<file path="src/rtl/pc_gen_pkg.sv">
// Shared constants and the next-PC source encoding for the fetch PC generator.
package pc_gen_pkg;
   localparam int unsigned DEF_ADDR_W    = 32;
   localparam logic [63:0] DEF_RESET_VEC = 64'h0;
   localparam int unsigned DEF_INC       = 4;

   typedef enum logic [1:0] {
      HOLD,
      REDIRECT,
      RAS,
      SEQ
   } pc_src_e;
endpackage

</file>
<file path="src/rtl/ras_stack.sv">
// Circular return-address stack: push, pop and replace-top; the oldest entry is overwritten when full.
module ras_stack #(
   parameter int ADDR_W = 32,
   parameter int DEPTH  = 4
) (
   input  logic                     clk,
   input  logic                     reset,
   input  logic                     push,
   input  logic                     pop,
   input  logic                     replace,
   input  logic [ADDR_W-1:0]        push_data,
   output logic [ADDR_W-1:0]        top_data,
   output logic [$clog2(DEPTH):0]   count
);
   localparam int PTR_W = $clog2(DEPTH);
   localparam int CNT_W = PTR_W + 1;

   logic [ADDR_W-1:0] mem [DEPTH];
   logic [PTR_W-1:0]  top_ptr;

   function automatic logic [CNT_W-1:0] sat_inc(input logic [CNT_W-1:0] c);
      return (c == CNT_W'(DEPTH)) ? c : c + 1'b1;
   endfunction

   assign top_data = mem[top_ptr];

   always_ff @(posedge clk or posedge reset) begin
      if (reset) begin
         top_ptr <= '0;
         count   <= '0;
      end else if (push) begin
         top_ptr <= top_ptr + 1'b1;
         count   <= sat_inc(count);
      end else if (pop) begin
         top_ptr <= top_ptr - 1'b1;
         count   <= count - 1'b1;
      end
   end

   // Entry contents carry no reset; the pointer and count alone define validity.
   always_ff @(posedge clk) begin
      if (push) begin
         mem[top_ptr + 1'b1] <= push_data;
      end else if (replace) begin
         mem[top_ptr] <= push_data;
      end
   end
endmodule

</file>
<file path="src/rtl/pc_gen.sv">
// Fetch PC generator: stall, redirect, return-stack pop or sequential increment, registered.
module pc_gen
   import pc_gen_pkg::*;
#(
   parameter int              ADDR_W    = DEF_ADDR_W,
   parameter int              RAS_DEPTH = 4,
   parameter logic [ADDR_W-1:0] RESET_VEC = ADDR_W'(DEF_RESET_VEC),
   parameter int unsigned     INC       = DEF_INC
) (
   input  logic                        clk,
   input  logic                        reset,
   input  logic                        pc_we,
   input  logic                        redirect_valid,
   input  logic [ADDR_W-1:0]           redirect_target,
   input  logic                        call,
   input  logic                        ret,
   output logic [ADDR_W-1:0]           pc_out,
   output logic [$clog2(RAS_DEPTH):0]  ras_count,
   output logic                        ras_underflow
);
   pc_src_e           src;
   logic [ADDR_W-1:0] seq_pc;
   logic [ADDR_W-1:0] ras_top;
   logic [ADDR_W-1:0] next_pc;
   logic              ras_push;
   logic              ras_pop;
   logic              ras_replace;
   logic              underflow_next;
   logic              ras_hit;

   assign seq_pc  = pc_out + ADDR_W'(INC);
   assign ras_hit = (ras_count != '0);

   always_comb begin
      src            = HOLD;
      ras_push       = 1'b0;
      ras_pop        = 1'b0;
      ras_replace    = 1'b0;
      underflow_next = 1'b0;
      if (pc_we) begin
         if (redirect_valid)      src = REDIRECT;
         else if (ret && ras_hit) src = RAS;
         else                     src = SEQ;

         // call+ret on an empty stack degrades to a plain push with no underflow.
         if (call && ret && ras_hit) ras_replace    = 1'b1;
         else if (call)              ras_push       = 1'b1;
         else if (ret && ras_hit)    ras_pop        = 1'b1;
         else if (ret)               underflow_next = 1'b1;
      end
   end

   always_comb begin
      next_pc = pc_out;
      case (src)
         HOLD:     next_pc = pc_out;
         REDIRECT: next_pc = redirect_target;
         RAS:      next_pc = ras_top;
         SEQ:      next_pc = seq_pc;
         default:  next_pc = pc_out;
      endcase
   end

   always_ff @(posedge clk or posedge reset) begin
      if (reset) begin
         pc_out        <= RESET_VEC;
         ras_underflow <= 1'b0;
      end else begin
         pc_out        <= next_pc;
         ras_underflow <= underflow_next;
      end
   end

   ras_stack #(
      .ADDR_W (ADDR_W),
      .DEPTH  (RAS_DEPTH)
   ) u_ras (
      .clk       (clk),
      .reset     (reset),
      .push      (ras_push),
      .pop       (ras_pop),
      .replace   (ras_replace),
      .push_data (seq_pc),
      .top_data  (ras_top),
      .count     (ras_count)
   );
endmodule

</file>
<file path="config.mk">
export PLATFORM = ihp-sg13g2
export DESIGN_NAME = pc_gen
export DESIGN_NICKNAME = d
export VERILOG_FILES = /design/src/rtl/pc_gen_pkg.sv /design/src/rtl/ras_stack.sv /design/src/rtl/pc_gen.sv
export SDC_FILE = /design/constraint.sdc
export NUM_CORES = 1
export LEC_CHECK = 0
export ABC_CLOCK_PERIOD_IN_PS = 1550
export BUFFER_PORTS_ARGS = -buffer_cell sg13g2_buf_2
export CAP_MARGIN = 0
export CORE_UTILIZATION = 45
export DETAILED_ROUTE_END_ITERATION = 8
export MAX_ROUTING_LAYER = Metal4
export SLEW_MARGIN = 20
export SYNTH_ARGS = -nofsm -noshare
export SYNTH_HDL_FRONTEND = slang
export SYNTH_SLANG_ARGS = --single-unit
</file>
<file path="constraint.sdc">
create_clock -name clk -period 1.55 [get_ports clk]
set_input_delay 0.155 -clock clk [delete_from_list [all_inputs] [get_ports clk]]
set_output_delay 0.155 -clock clk [all_outputs]
set_load 0.1 [all_outputs]
</file>
==> results.json, run 1 <==
{
  "status": "complete, but fails checks",
  "violations": "fanout limit",
  "grt_pass1_vias": 7300,
  "cts_buffers": 49,
  "pwr-share-seq_pct": 47.6,
  "drc_errors": 0,
  "switching_share_pct": 28.6,
  "layout.nets": 1203,
  "hold_depth": 3,
  "synth_flop_cell": "dfrbpq_1",
  "grt_max_degree": 17,
  "worst_slew_pin_slew_ps": 327,
  "drv_fanout": 1,
  "grt_pass1_wl_um": 50300,
  "worstSetupPathType": "flop to flop",
  "vias": 7276,
  "yosys_warnings": 1,
  "hold_path.class": "primary input to flop",
  "syn_to_final_growth_pct": 21.8,
  "drt-initial-drc-count": 378,
  "r2r-start": "u_ras.count[2]",
  "syn_area_per_cell_um2": 18.2,
  "combPwrFrac_pct": 28.5,
  "clockBufferDepth": 3,
  "post-route-min-period_ps": 1430,
  "dieHeight_um": 223,
  "yosysUniqueCellTypes": 35,
  "numPortBuffers": 73,
  "pwr-share-clk_pct": 23.9,
  "layout_common_cells": "dfrbpq_1, o21ai_1, tiehi, nand2_1",
  "core_mm2": 0.0347,
  "total_power_w": 0.0191,
  "post-route-period-util_pct": 92.1,
  "row_count": 49,
  "drt-pass1-iter-count": 4,
  "finalHoldViolCount": 0,
  "die_w_um": 223,
  "syn_area_mm2": 0.0159,
  "io-pin-count": 74,
  "routedWlPerCell_um": 28.1,
  "hold_end": "pc_out[3]",
  "relSlewSlack_pct": 87.0,
  "worstPathRequired_ps": 1790,
  "insertion_delay_ps": 380,
  "cp.arrival_ps": 1670,
  "gp_congestion": 0.591,
  "placed_cell_area_mm2": 0.0177,
  "p_switching_w": 0.00546,
  "htreeDepth": 5,
  "antenna_found_initial": 0,
  "drt-total-wl_um": 33000,
  "postRouteAntennaNets": 0,
  "max_cap_violations": 0,
  "routed_via_density": 6.20,
  "ff2ff_setup_slack_ps": 120,
  "antennaDiodeCount": 0,
  "pre_cts_slack_ps": 96.9,
  "critPathMaxFanout": 8,
  "fin_area_mm2": 0.0194,
  "syn_inst": 873,
  "r2r-end": "u_ras.mem[0][28]",
  "die-area_mm2": 0.0497,
  "timing.setup.tns_ps": 0,
  "cts_tree": "done",
  "synth_seq_cells": 166,
  "hp-start": "redirect_target[3]",
  "skew_ps": 8.08,
  "grt_usage_pct": 12.3,
  "power.internal_w": 0.0136,
  "num_tap_cells": 0,
  "numClockSinks": 166,
  "setup_ws_ps": 122,
  "max_freq_mhz": 700,
  "leakage_nw": 1080,
  "synth.yosys.seq_area_share_pct": 51.2,
  "grt_overflow": 0,
  "place_hpwl_um": 25100,
  "clk_pin_slew_ps": 30,
  "peakVddDrop_mv": 10.9,
  "setup_viol": 0,
  "finalMaxSlewViolations": 0,
  "mostFrequentLayoutCell": "dfrbpq_1",
  "end_kind": "flop",
  "powerDensity_mw_per_mm2": 986,
  "start_util_pct": 45.8,
  "cts_root_buf": "buf_8",
  "drive_above_1_share_pct": 16.4,
  "setup.worst_path.start_class": "flop",
  "rr_worst_depth": 8
}
flip-flops by register name, indices dropped and copies added, names as in the netlist:
| signal | count |
|---|---|
| u_ras.mem | 128 |
| pc_out | 32 |
| u_ras.count | 3 |
| u_ras.top_ptr | 2 |
| ras_underflow | 1 |
Yosys cell counts (17+ instances only):
library cell / n / area, µm²
inv_1: 17 / 92.5
dfrbpq_1: 166 / 8130
a21oi_1: 50 / 454
o21ai_1: 149 / 1350
mux4_1: 32 / 1220
xnor2_1: 26 / 377
buf_2: 51 / 463
nand2_1: 114 / 827
a221oi_1: 17 / 247
nor4_1: 17 / 185
buf_1: 27 / 196
nor2_1: 50 / 363
worst max-delay path, cell delays in order, from the launching register on:
cell and delay, ps:
dfrbpq_1 250, nor3_2 220, nor2_2 120, mux2_1 210, buf_8 120, buf_2 90
buf_1 160, nand2_1 90, o21ai_1 40
stage by stage:
step	hold WS, ps	utilization (%)	instances
CTS	0.180	55.6	1168
global placement	271	50.9	1104
floorplan	262	-	1000
global route	4.41	55.8	1174
detailed placement	276	51.0	1105
finish	24.8	55.8	1174
worst max path at each step:
| stage | cells past startpoint | from | to | slack, ps |
|---|---|---|---|---|
| 2_1_floorplan | 7 | pc_out[18] | u_ras.mem[2][28] | 1 |
| 3_3_place_gp | 7 | pc_out[3] | u_ras.mem[2][14] | 120 |
| 3_5_place_dp | 8 | u_ras.count[2] | u_ras.mem[0][30] | 100 |
| 4_1_cts | 8 | u_ras.count[0] | u_ras.mem[0][30] | 70 |
| 5_1_grt | 8 | u_ras.count[2] | u_ras.mem[0][30] | -7 |
| 6_report | 8 | u_ras.count[2] | u_ras.mem[0][28] | 120 |
final cells by class:
type	count	area, µm²
inverter	17	92.5
tie	128	929
fill	1879	15300
sequential	166	8160
timing repair buffer	209	1890
clock buffer	54	1540
multi-input combinational	594	6710
clock inverter	6	32.7
power groups by stage:
stage | sequential, W | combinational, W | clock, W
final | 0.00909 | 0.00545 | 0.00456
after detailed placement | 0.00914 | 0.00539 | 0
after global routing | 0.00925 | 0.00590 | 0.00478
after floorplan | 0.00977 | 0.00346 | 0
after CTS | 0.00909 | 0.00543 | 0.00458
after global placement | 0.00909 | 0.00532 | 0
kinds of logic (layout without fill, tap and decap cells):
| group | after synthesis | after routing | share of synthesized area (%) |
|---|---|---|---|
| other | 1 | 128 | 0.0457 |
| AND/OR/NAND/NOR | 280 | 280 | 15.6 |
| buffers and inverters | 112 | 286 | 6.62 |
| flip-flops | 166 | 166 | 51.2 |
| XOR/XNOR | 33 | 33 | 3.01 |
| multiplexers | 46 | 46 | 9.27 |
| AO/OA/AOI/OAI | 235 | 235 | 14.3 |
what timing repair did:
| action | 4_1_cts | 5_1_grt |
|---|---|---|
| setup buffers | 0 | 6 |
| gates resized for setup | 0 | 3 |
| setup endpoints to repair | 0 | 41 |
| endpoints found under the hold margin | 3 | 0 |
| hold buffers | 3 | 0 |
metal layers:
| layer | up-vias | GRT usage (%) | wire, µm |
|---|---|---|---|
| Metal5 | - | - | 0 |
| Metal2 | 3386 | 21.4 | 16900 |
| Metal3 | 167 | 14.6 | 14900 |
| Metal1 | 3723 | - | - |
| Metal4 | 0 | 0.265 | 1170 |
No activity file was read; power rests on OpenSTA's default activity.
==> run 2: changes to the inputs <==
CORE_UTILIZATION = 60   (was 45)
CTS_CLUSTER_SIZE = 8   (was unset)
PLACE_DENSITY = 0.82   (was unset)
==> run 2 against run 1 <==
Net effect:
- the run still ends with fanout limit unresolved
- maximum frequency is 4.1% lower
- power is 0.12% higher
- clock power hardly changed
- routed wire length is 1.5% lower
- register-to-register slack worse by 60 ps
- core utilization is 19 points higher
- via count is 1.7% higher
==> results.json, run 2 (synthesized netlist as in run 1, its figures left out) <==
{
  "fin_area_mm2": 0.0193,
  "routed_via_density": 6.31,
  "setup.worst_path.start_class": "flop",
  "place_hpwl_um": 24200,
  "routedWlPerCell_um": 27.7,
  "cts_buffers": 49,
  "status": "complete, but fails checks",
  "drc_errors": 0,
  "critPathMaxFanout": 5,
  "layout.nets": 1203,
  "relSlewSlack_pct": 83.1,
  "clk_pin_slew_ps": 30,
  "die_w_um": 198,
  "drt-pass1-iter-count": 6,
  "row_count": 42,
  "post-route-period-util_pct": 96.1,
  "finalMaxSlewViolations": 0,
  "worstPathRequired_ps": 1790,
  "core_mm2": 0.0258,
  "p_switching_w": 0.00552,
  "drt-initial-drc-count": 475,
  "grt_usage_pct": 15.4,
  "leakage_nw": 546,
  "peakVddDrop_mv": 12.6,
  "antenna_found_initial": 0,
  "layout_common_cells": "dfrbpq_1, o21ai_1, tiehi, nand2_1, buf_1",
  "antennaDiodeCount": 0,
  "die-area_mm2": 0.0391,
  "dieHeight_um": 198,
  "largest_register": "u_ras.mem",
  "cp.arrival_ps": 1730,
  "cts_tree": "done",
  "numClockSinks": 166,
  "pwr-share-clk_pct": 23.8,
  "syn_to_final_growth_pct": 21.6,
  "grt_max_degree": 17,
  "insertion_delay_ps": 380,
  "cp_cell_sequence": "and4_1 -> nand3_1 -> buf_4 -> nor4_2 -> xnor2_1 -> a21oi_1",
  "violations": "fanout limit",
  "power.internal_w": 0.0136,
  "worstSetupPathType": "flop to flop",
  "slowest_delay_ps": 260,
  "nFillCells": 1072,
  "switching_share_pct": 28.9,
  "io-pin-count": 74,
  "total_power_w": 0.0191,
  "start_util_pct": 61.7,
  "finalHoldViolCount": 0,
  "grt_pass1_vias": 7458,
  "drt-total-wl_um": 32500,
  "largest_registers": "u_ras.mem: 128 flops, pc_out: 32 flops, u_ras.count: 3 flops",
  "clockBufferDepth": 3,
  "grt_overflow": 0,
  "setup_viol": 0,
  "drive_above_1_share_pct": 15.8,
  "cts_root_buf": "buf_8",
  "hold_path.class": "primary input to flop",
  "vias": 7403,
  "postRouteAntennaNets": 0,
  "powerDensity_mw_per_mm2": 990,
  "max_cap_violations": 0,
  "grt_pass1_wl_um": 50500,
  "num_tap_cells": 0,
  "worst_slew_pin_slew_ps": 424,
  "mostFrequentLayoutCell": "dfrbpq_1",
  "cp_slowest_cell": "xnor2_1",
  "skew_ps": 9.87,
  "htreeDepth": 5,
  "pwr-share-seq_pct": 47.8,
  "max_freq_mhz": 672,
  "numPortBuffers": 73,
  "post-route-min-period_ps": 1490,
  "end_kind": "flop",
  "largest_register_ff_count": 128,
  "gp_congestion": 0.597,
  "placed_cell_area_mm2": 0.0176,
  "drv_fanout": 1,
  "combPwrFrac_pct": 28.3
}
[run 2: cell types whose count changed in the layout (fill, tap and decap cells not counted), sizes merged]
cell	previous run	this run
buf	260	259
dlygate4sd3	3	4
[run 2: final cells by class]
type | count | area (µm²) | area share [%]
tie cells | 128 | 929 | 4.81
repair buffers | 209 | 1860 | 9.63
inverters | 17 | 92.5 | 0.479
multi-input cells | 594 | 6700 | 34.7
clock inverters | 6 | 32.7 | 0.169
clock buffers | 54 | 1540 | 7.97
flip-flops and latches | 166 | 8160 | 42.2
[run 2: per-stage QoR]
step / worst slack [ps] / setup TNS (ps) / hold WS, ps / std cells / util, %
after CTS: 39.9 / 0 / 10.7 / 1168 / 74.7
after detailed placement: 30.4 / 0 / 275 / 1105 / 68.4
after floorplan: 1.02 / 0 / 262 / 1000 / -
after global placement: 45.7 / 0 / 271 / 1105 / 68.4
final: 60.9 / 0 / 23.5 / 1174 / 75.0
after global routing: -10.4 / -16.5 / 4.09 / 1174 / 75.0
[run 2: power groups by stage]
stage                     Combinational (W)  Clock, W  Sequential, W
after floorplan                     0.00346         0        0.00977
after global placement              0.00520         0        0.00910
after detailed placement            0.00532         0        0.00917
after CTS                           0.00538   0.00457        0.00914
after global routing                0.00582   0.00478        0.00928
final                               0.00541   0.00456        0.00915
[run 2: path summary, 6_finish.rpt]
| kind | to | depth (start not counted) | start | slack [ps] |
|---|---|---|---|---|
| setup / recovery | u_ras.mem[2][28] | 6 | pc_out[12] | 60 |
| hold / removal | pc_out[4] | 3 | redirect_target[4] | 20 |
| setup reg to reg | u_ras.mem[2][28] | 6 | pc_out[12] | 60 |
| hold reg to reg | u_ras.mem[3][27] | 2 | u_ras.mem[3][27] | 280 |
| max in group asynchronous | pc_out[4] | 3 | reset | 1080 |
| min in group asynchronous | pc_out[26] | 2 | reset | 160 |
[run 2: timing repair]
| action | in CTS | in global routing |
|---|---|---|
| resized for setup | 0 | 2 |
| endpoints found under the setup margin | 0 | 36 |
| hold endpoints to repair | 3 | 1 |
| hold buffers | 3 | 1 |
| setup buffers | 0 | 5 |
[run 2: worst max-delay path: cells and delay by family, from the launching register on]
kind / cells / cell delay, ps
buffers and inverters: 1 / 130
flip-flops: 1 / 240
AND/OR/NAND/NOR: 3 / 600
AO/OA/AOI/OAI: 1 / 130
XOR/XNOR: 1 / 260
[run 2: per-layer routing]
metal | part of all wire, % | GRT usage (%) | vias to the layer above | wire (µm)
Metal1 | - | - | 3731 | -
Metal2 | 52 | 28.2 | 3411 | 16800
Metal4 | 5.0 | 0.522 | 0 | 1630
Metal3 | 43 | 17.0 | 261 | 14000
Metal5 | 0 | - | - | 0
==> run 3: changes to the inputs <==
BUFFER_PORTS_ARGS = -buffer_cell sg13g2_buf_4   (was -buffer_cell sg13g2_buf_2)
RECOVER_POWER = 25   (was unset)
==> run 3 against run 2 <==
Net effect:
- register-to-register slack better by 40 ps
- the flow still finishes with violations (fanout limit)
- die area stayed put
- clock skew is 1.2 ps higher
- via count is 1.0% lower
- largest cell class unchanged
==> results.json, run 3 (synthesized netlist as in run 1, its figures left out) <==
{
  "routedWlPerCell_um": 27.4,
  "syn_to_final_growth_pct": 23.8,
  "drt-initial-drc-count": 663,
  "gp_congestion": 0.615,
  "ff2ff_setup_slack_ps": 100,
  "fin_area_mm2": 0.0197,
  "setup_viol": 0,
  "finalMaxSlewViolations": 0,
  "placed_cell_area_mm2": 0.0180,
  "worstPathRequired_ps": 1790,
  "powerDensity_mw_per_mm2": 975,
  "r2r-end": "u_ras.mem[0][15]",
  "power.internal_w": 0.0137,
  "max_cap_violations": 0,
  "r2r-start": "pc_out[3]",
  "finalHoldViolCount": 0,
  "status": "complete, but fails checks",
  "clockBufferDepth": 3,
  "leakage_nw": 536,
  "pwr-share-seq_pct": 47.6,
  "postRouteAntennaNets": 0,
  "layout_common_cells": "dfrbpq_1, o21ai_1, tiehi, nand2_1, buf_1",
  "hp-start": "redirect_target[30]",
  "worst_slew_pin_slew_ps": 463,
  "antenna_found_initial": 0,
  "relSlewSlack_pct": 81.5,
  "rsz0062_at_grt": "false",
  "combPwrFrac_pct": 28.7,
  "numPortBuffers": 73,
  "grt_pass1_wl_um": 50400,
  "drv_fanout": 1,
  "drt-pass1-iter-count": 5,
  "hold_end": "pc_out[30]",
  "nFillCells": 1040,
  "placed_cells": 1103,
  "num_tap_cells": 0,
  "clk_pin_slew_ps": 30,
  "mostFrequentLayoutCell": "dfrbpq_1",
  "post-route-period-util_pct": 93.2,
  "die_w_um": 198,
  "numClockSinks": 166,
  "setup_ws_ps": 105,
  "finalNonFillerCells": 1176,
  "critPathMaxFanout": 7,
  "pre_cts_slack_ps": 41.7,
  "cp.arrival_ps": 1690,
  "grt_pass1_vias": 7261,
  "timing.setup.tns_ps": 0,
  "max_freq_mhz": 692,
  "drt-total-wl_um": 32300,
  "io-pin-count": 74,
  "violations": "fanout limit",
  "hold_depth": 3,
  "insertion_delay_ps": 370,
  "row_count": 42,
  "setup.worst_path.start_class": "flop",
  "switching_share_pct": 28.7,
  "dieHeight_um": 198,
  "rr_worst_depth": 5,
  "end_kind": "flop",
  "place_hpwl_um": 24000,
  "cts_root_buf": "buf_8",
  "skew_ps": 11.0,
  "largest_register": "u_ras.mem",
  "cts_buffers": 49,
  "largest_registers": "u_ras.mem: 128 flops, pc_out: 32 flops, u_ras.count: 3 flops",
  "vias": 7327,
  "core_mm2": 0.0258,
  "start_util_pct": 61.7,
  "hold_path.class": "primary input to flop",
  "antennaDiodeCount": 0,
  "peakVddDrop_mv": 17.2,
  "grt_overflow": 0,
  "pwr-share-clk_pct": 23.7,
  "die-area_mm2": 0.0391,
  "drive_above_1_share_pct": 14.9,
  "drc_errors": 0,
  "worstSetupPathType": "flop to flop",
  "layout.nets": 1206,
  "p_switching_w": 0.00550,
  "largest_register_ff_count": 128,
  "grt_max_degree": 17,
  "grt_usage_pct": 15.5,
  "cts_tree": "done",
  "htreeDepth": 5,
  "routed_via_density": 6.23,
  "post-route-min-period_ps": 1450
}
-- run 3: changes by cell type in the layout (fill, tap and decap cells not counted) --
cell	previous run	this run
buf_1	102	113
buf_4	7	66
nand2_1	114	113
nor3_1	14	13
nor3_2	5	6
dlygate4sd2_1	0	1
buf_2	96	25
dlygate4sd3_1	4	6
nand2_2	1	2
-- run 3: worst max-delay path by stage --
stage / depth (start not counted) / from / slack, ps / endpoint
floorplan: 7 / pc_out[18] / 1 / u_ras.mem[2][28]
CTS: 6 / pc_out[10] / 6 / u_ras.mem[3][21]
global placement: 7 / u_ras.count[0] / 100 / u_ras.mem[2][23]
detailed placement: 7 / u_ras.count[0] / 40 / u_ras.mem[2][29]
finish: 5 / pc_out[3] / 100 / u_ras.mem[0][15]
global route: 6 / pc_out[14] / 9 / u_ras.mem[2][29]
-- run 3: power groups by stage --
stage / clock (W) / combinational, W / sequential [W]
after floorplan: 0 / 0.00346 / 0.00977
after global placement: 0 / 0.00536 / 0.00909
after detailed placement: 0 / 0.00547 / 0.00917
after CTS: 0.00455 / 0.00555 / 0.00913
after global routing: 0.00476 / 0.00593 / 0.00927
final: 0.00454 / 0.00551 / 0.00913
-- run 3: stage by stage --
stage	utilization (%)	hold slack [ps]	total power, W
after floorplan	-	262	0.0132
after global placement	70.0	270	0.0144
after CTS	76.5	23.1	0.0192
after global routing	76.4	24.6	0.0200
final	76.4	48.7	0.0192
after detailed placement	70.0	276	0.0146
-- run 3: routing by layer --
layer   up-vias  GRT usage (%)  wire length (µm)
Metal5        -              -                 0
Metal4        0          0.318              1550
Metal3      244           17.2             14100
Metal2     3355           28.4             16600
Metal1     3728              -                 -
-- run 3: repair_timing --
item | CTS | global route
endpoints found under the setup margin | 3 | 73
gates resized for setup | 2 | 7
hold buffers | 6 | 0
setup buffers | 0 | 8
pin swaps | 0 | 6
hold endpoints to repair | 6 | 0
-- run 3: final cells by class --
class	instances	area (µm²)	area share, %
clock buffer	53	1530	7.80
tie	128	929	4.72
clock inverter	6	32.7	0.166
timing repair buffer	212	2210	11.2
inverter	17	92.5	0.470
multi-input combinational	594	6710	34.1
sequential	166	8160	41.5
-- run 3: critical path, cell delays in order, from the launching register on --
cell	delay, ps
dfrbpq_2	220
nand4_1	130
buf_2	160
nor4_1	380
xnor2_1	320
o21ai_1	110
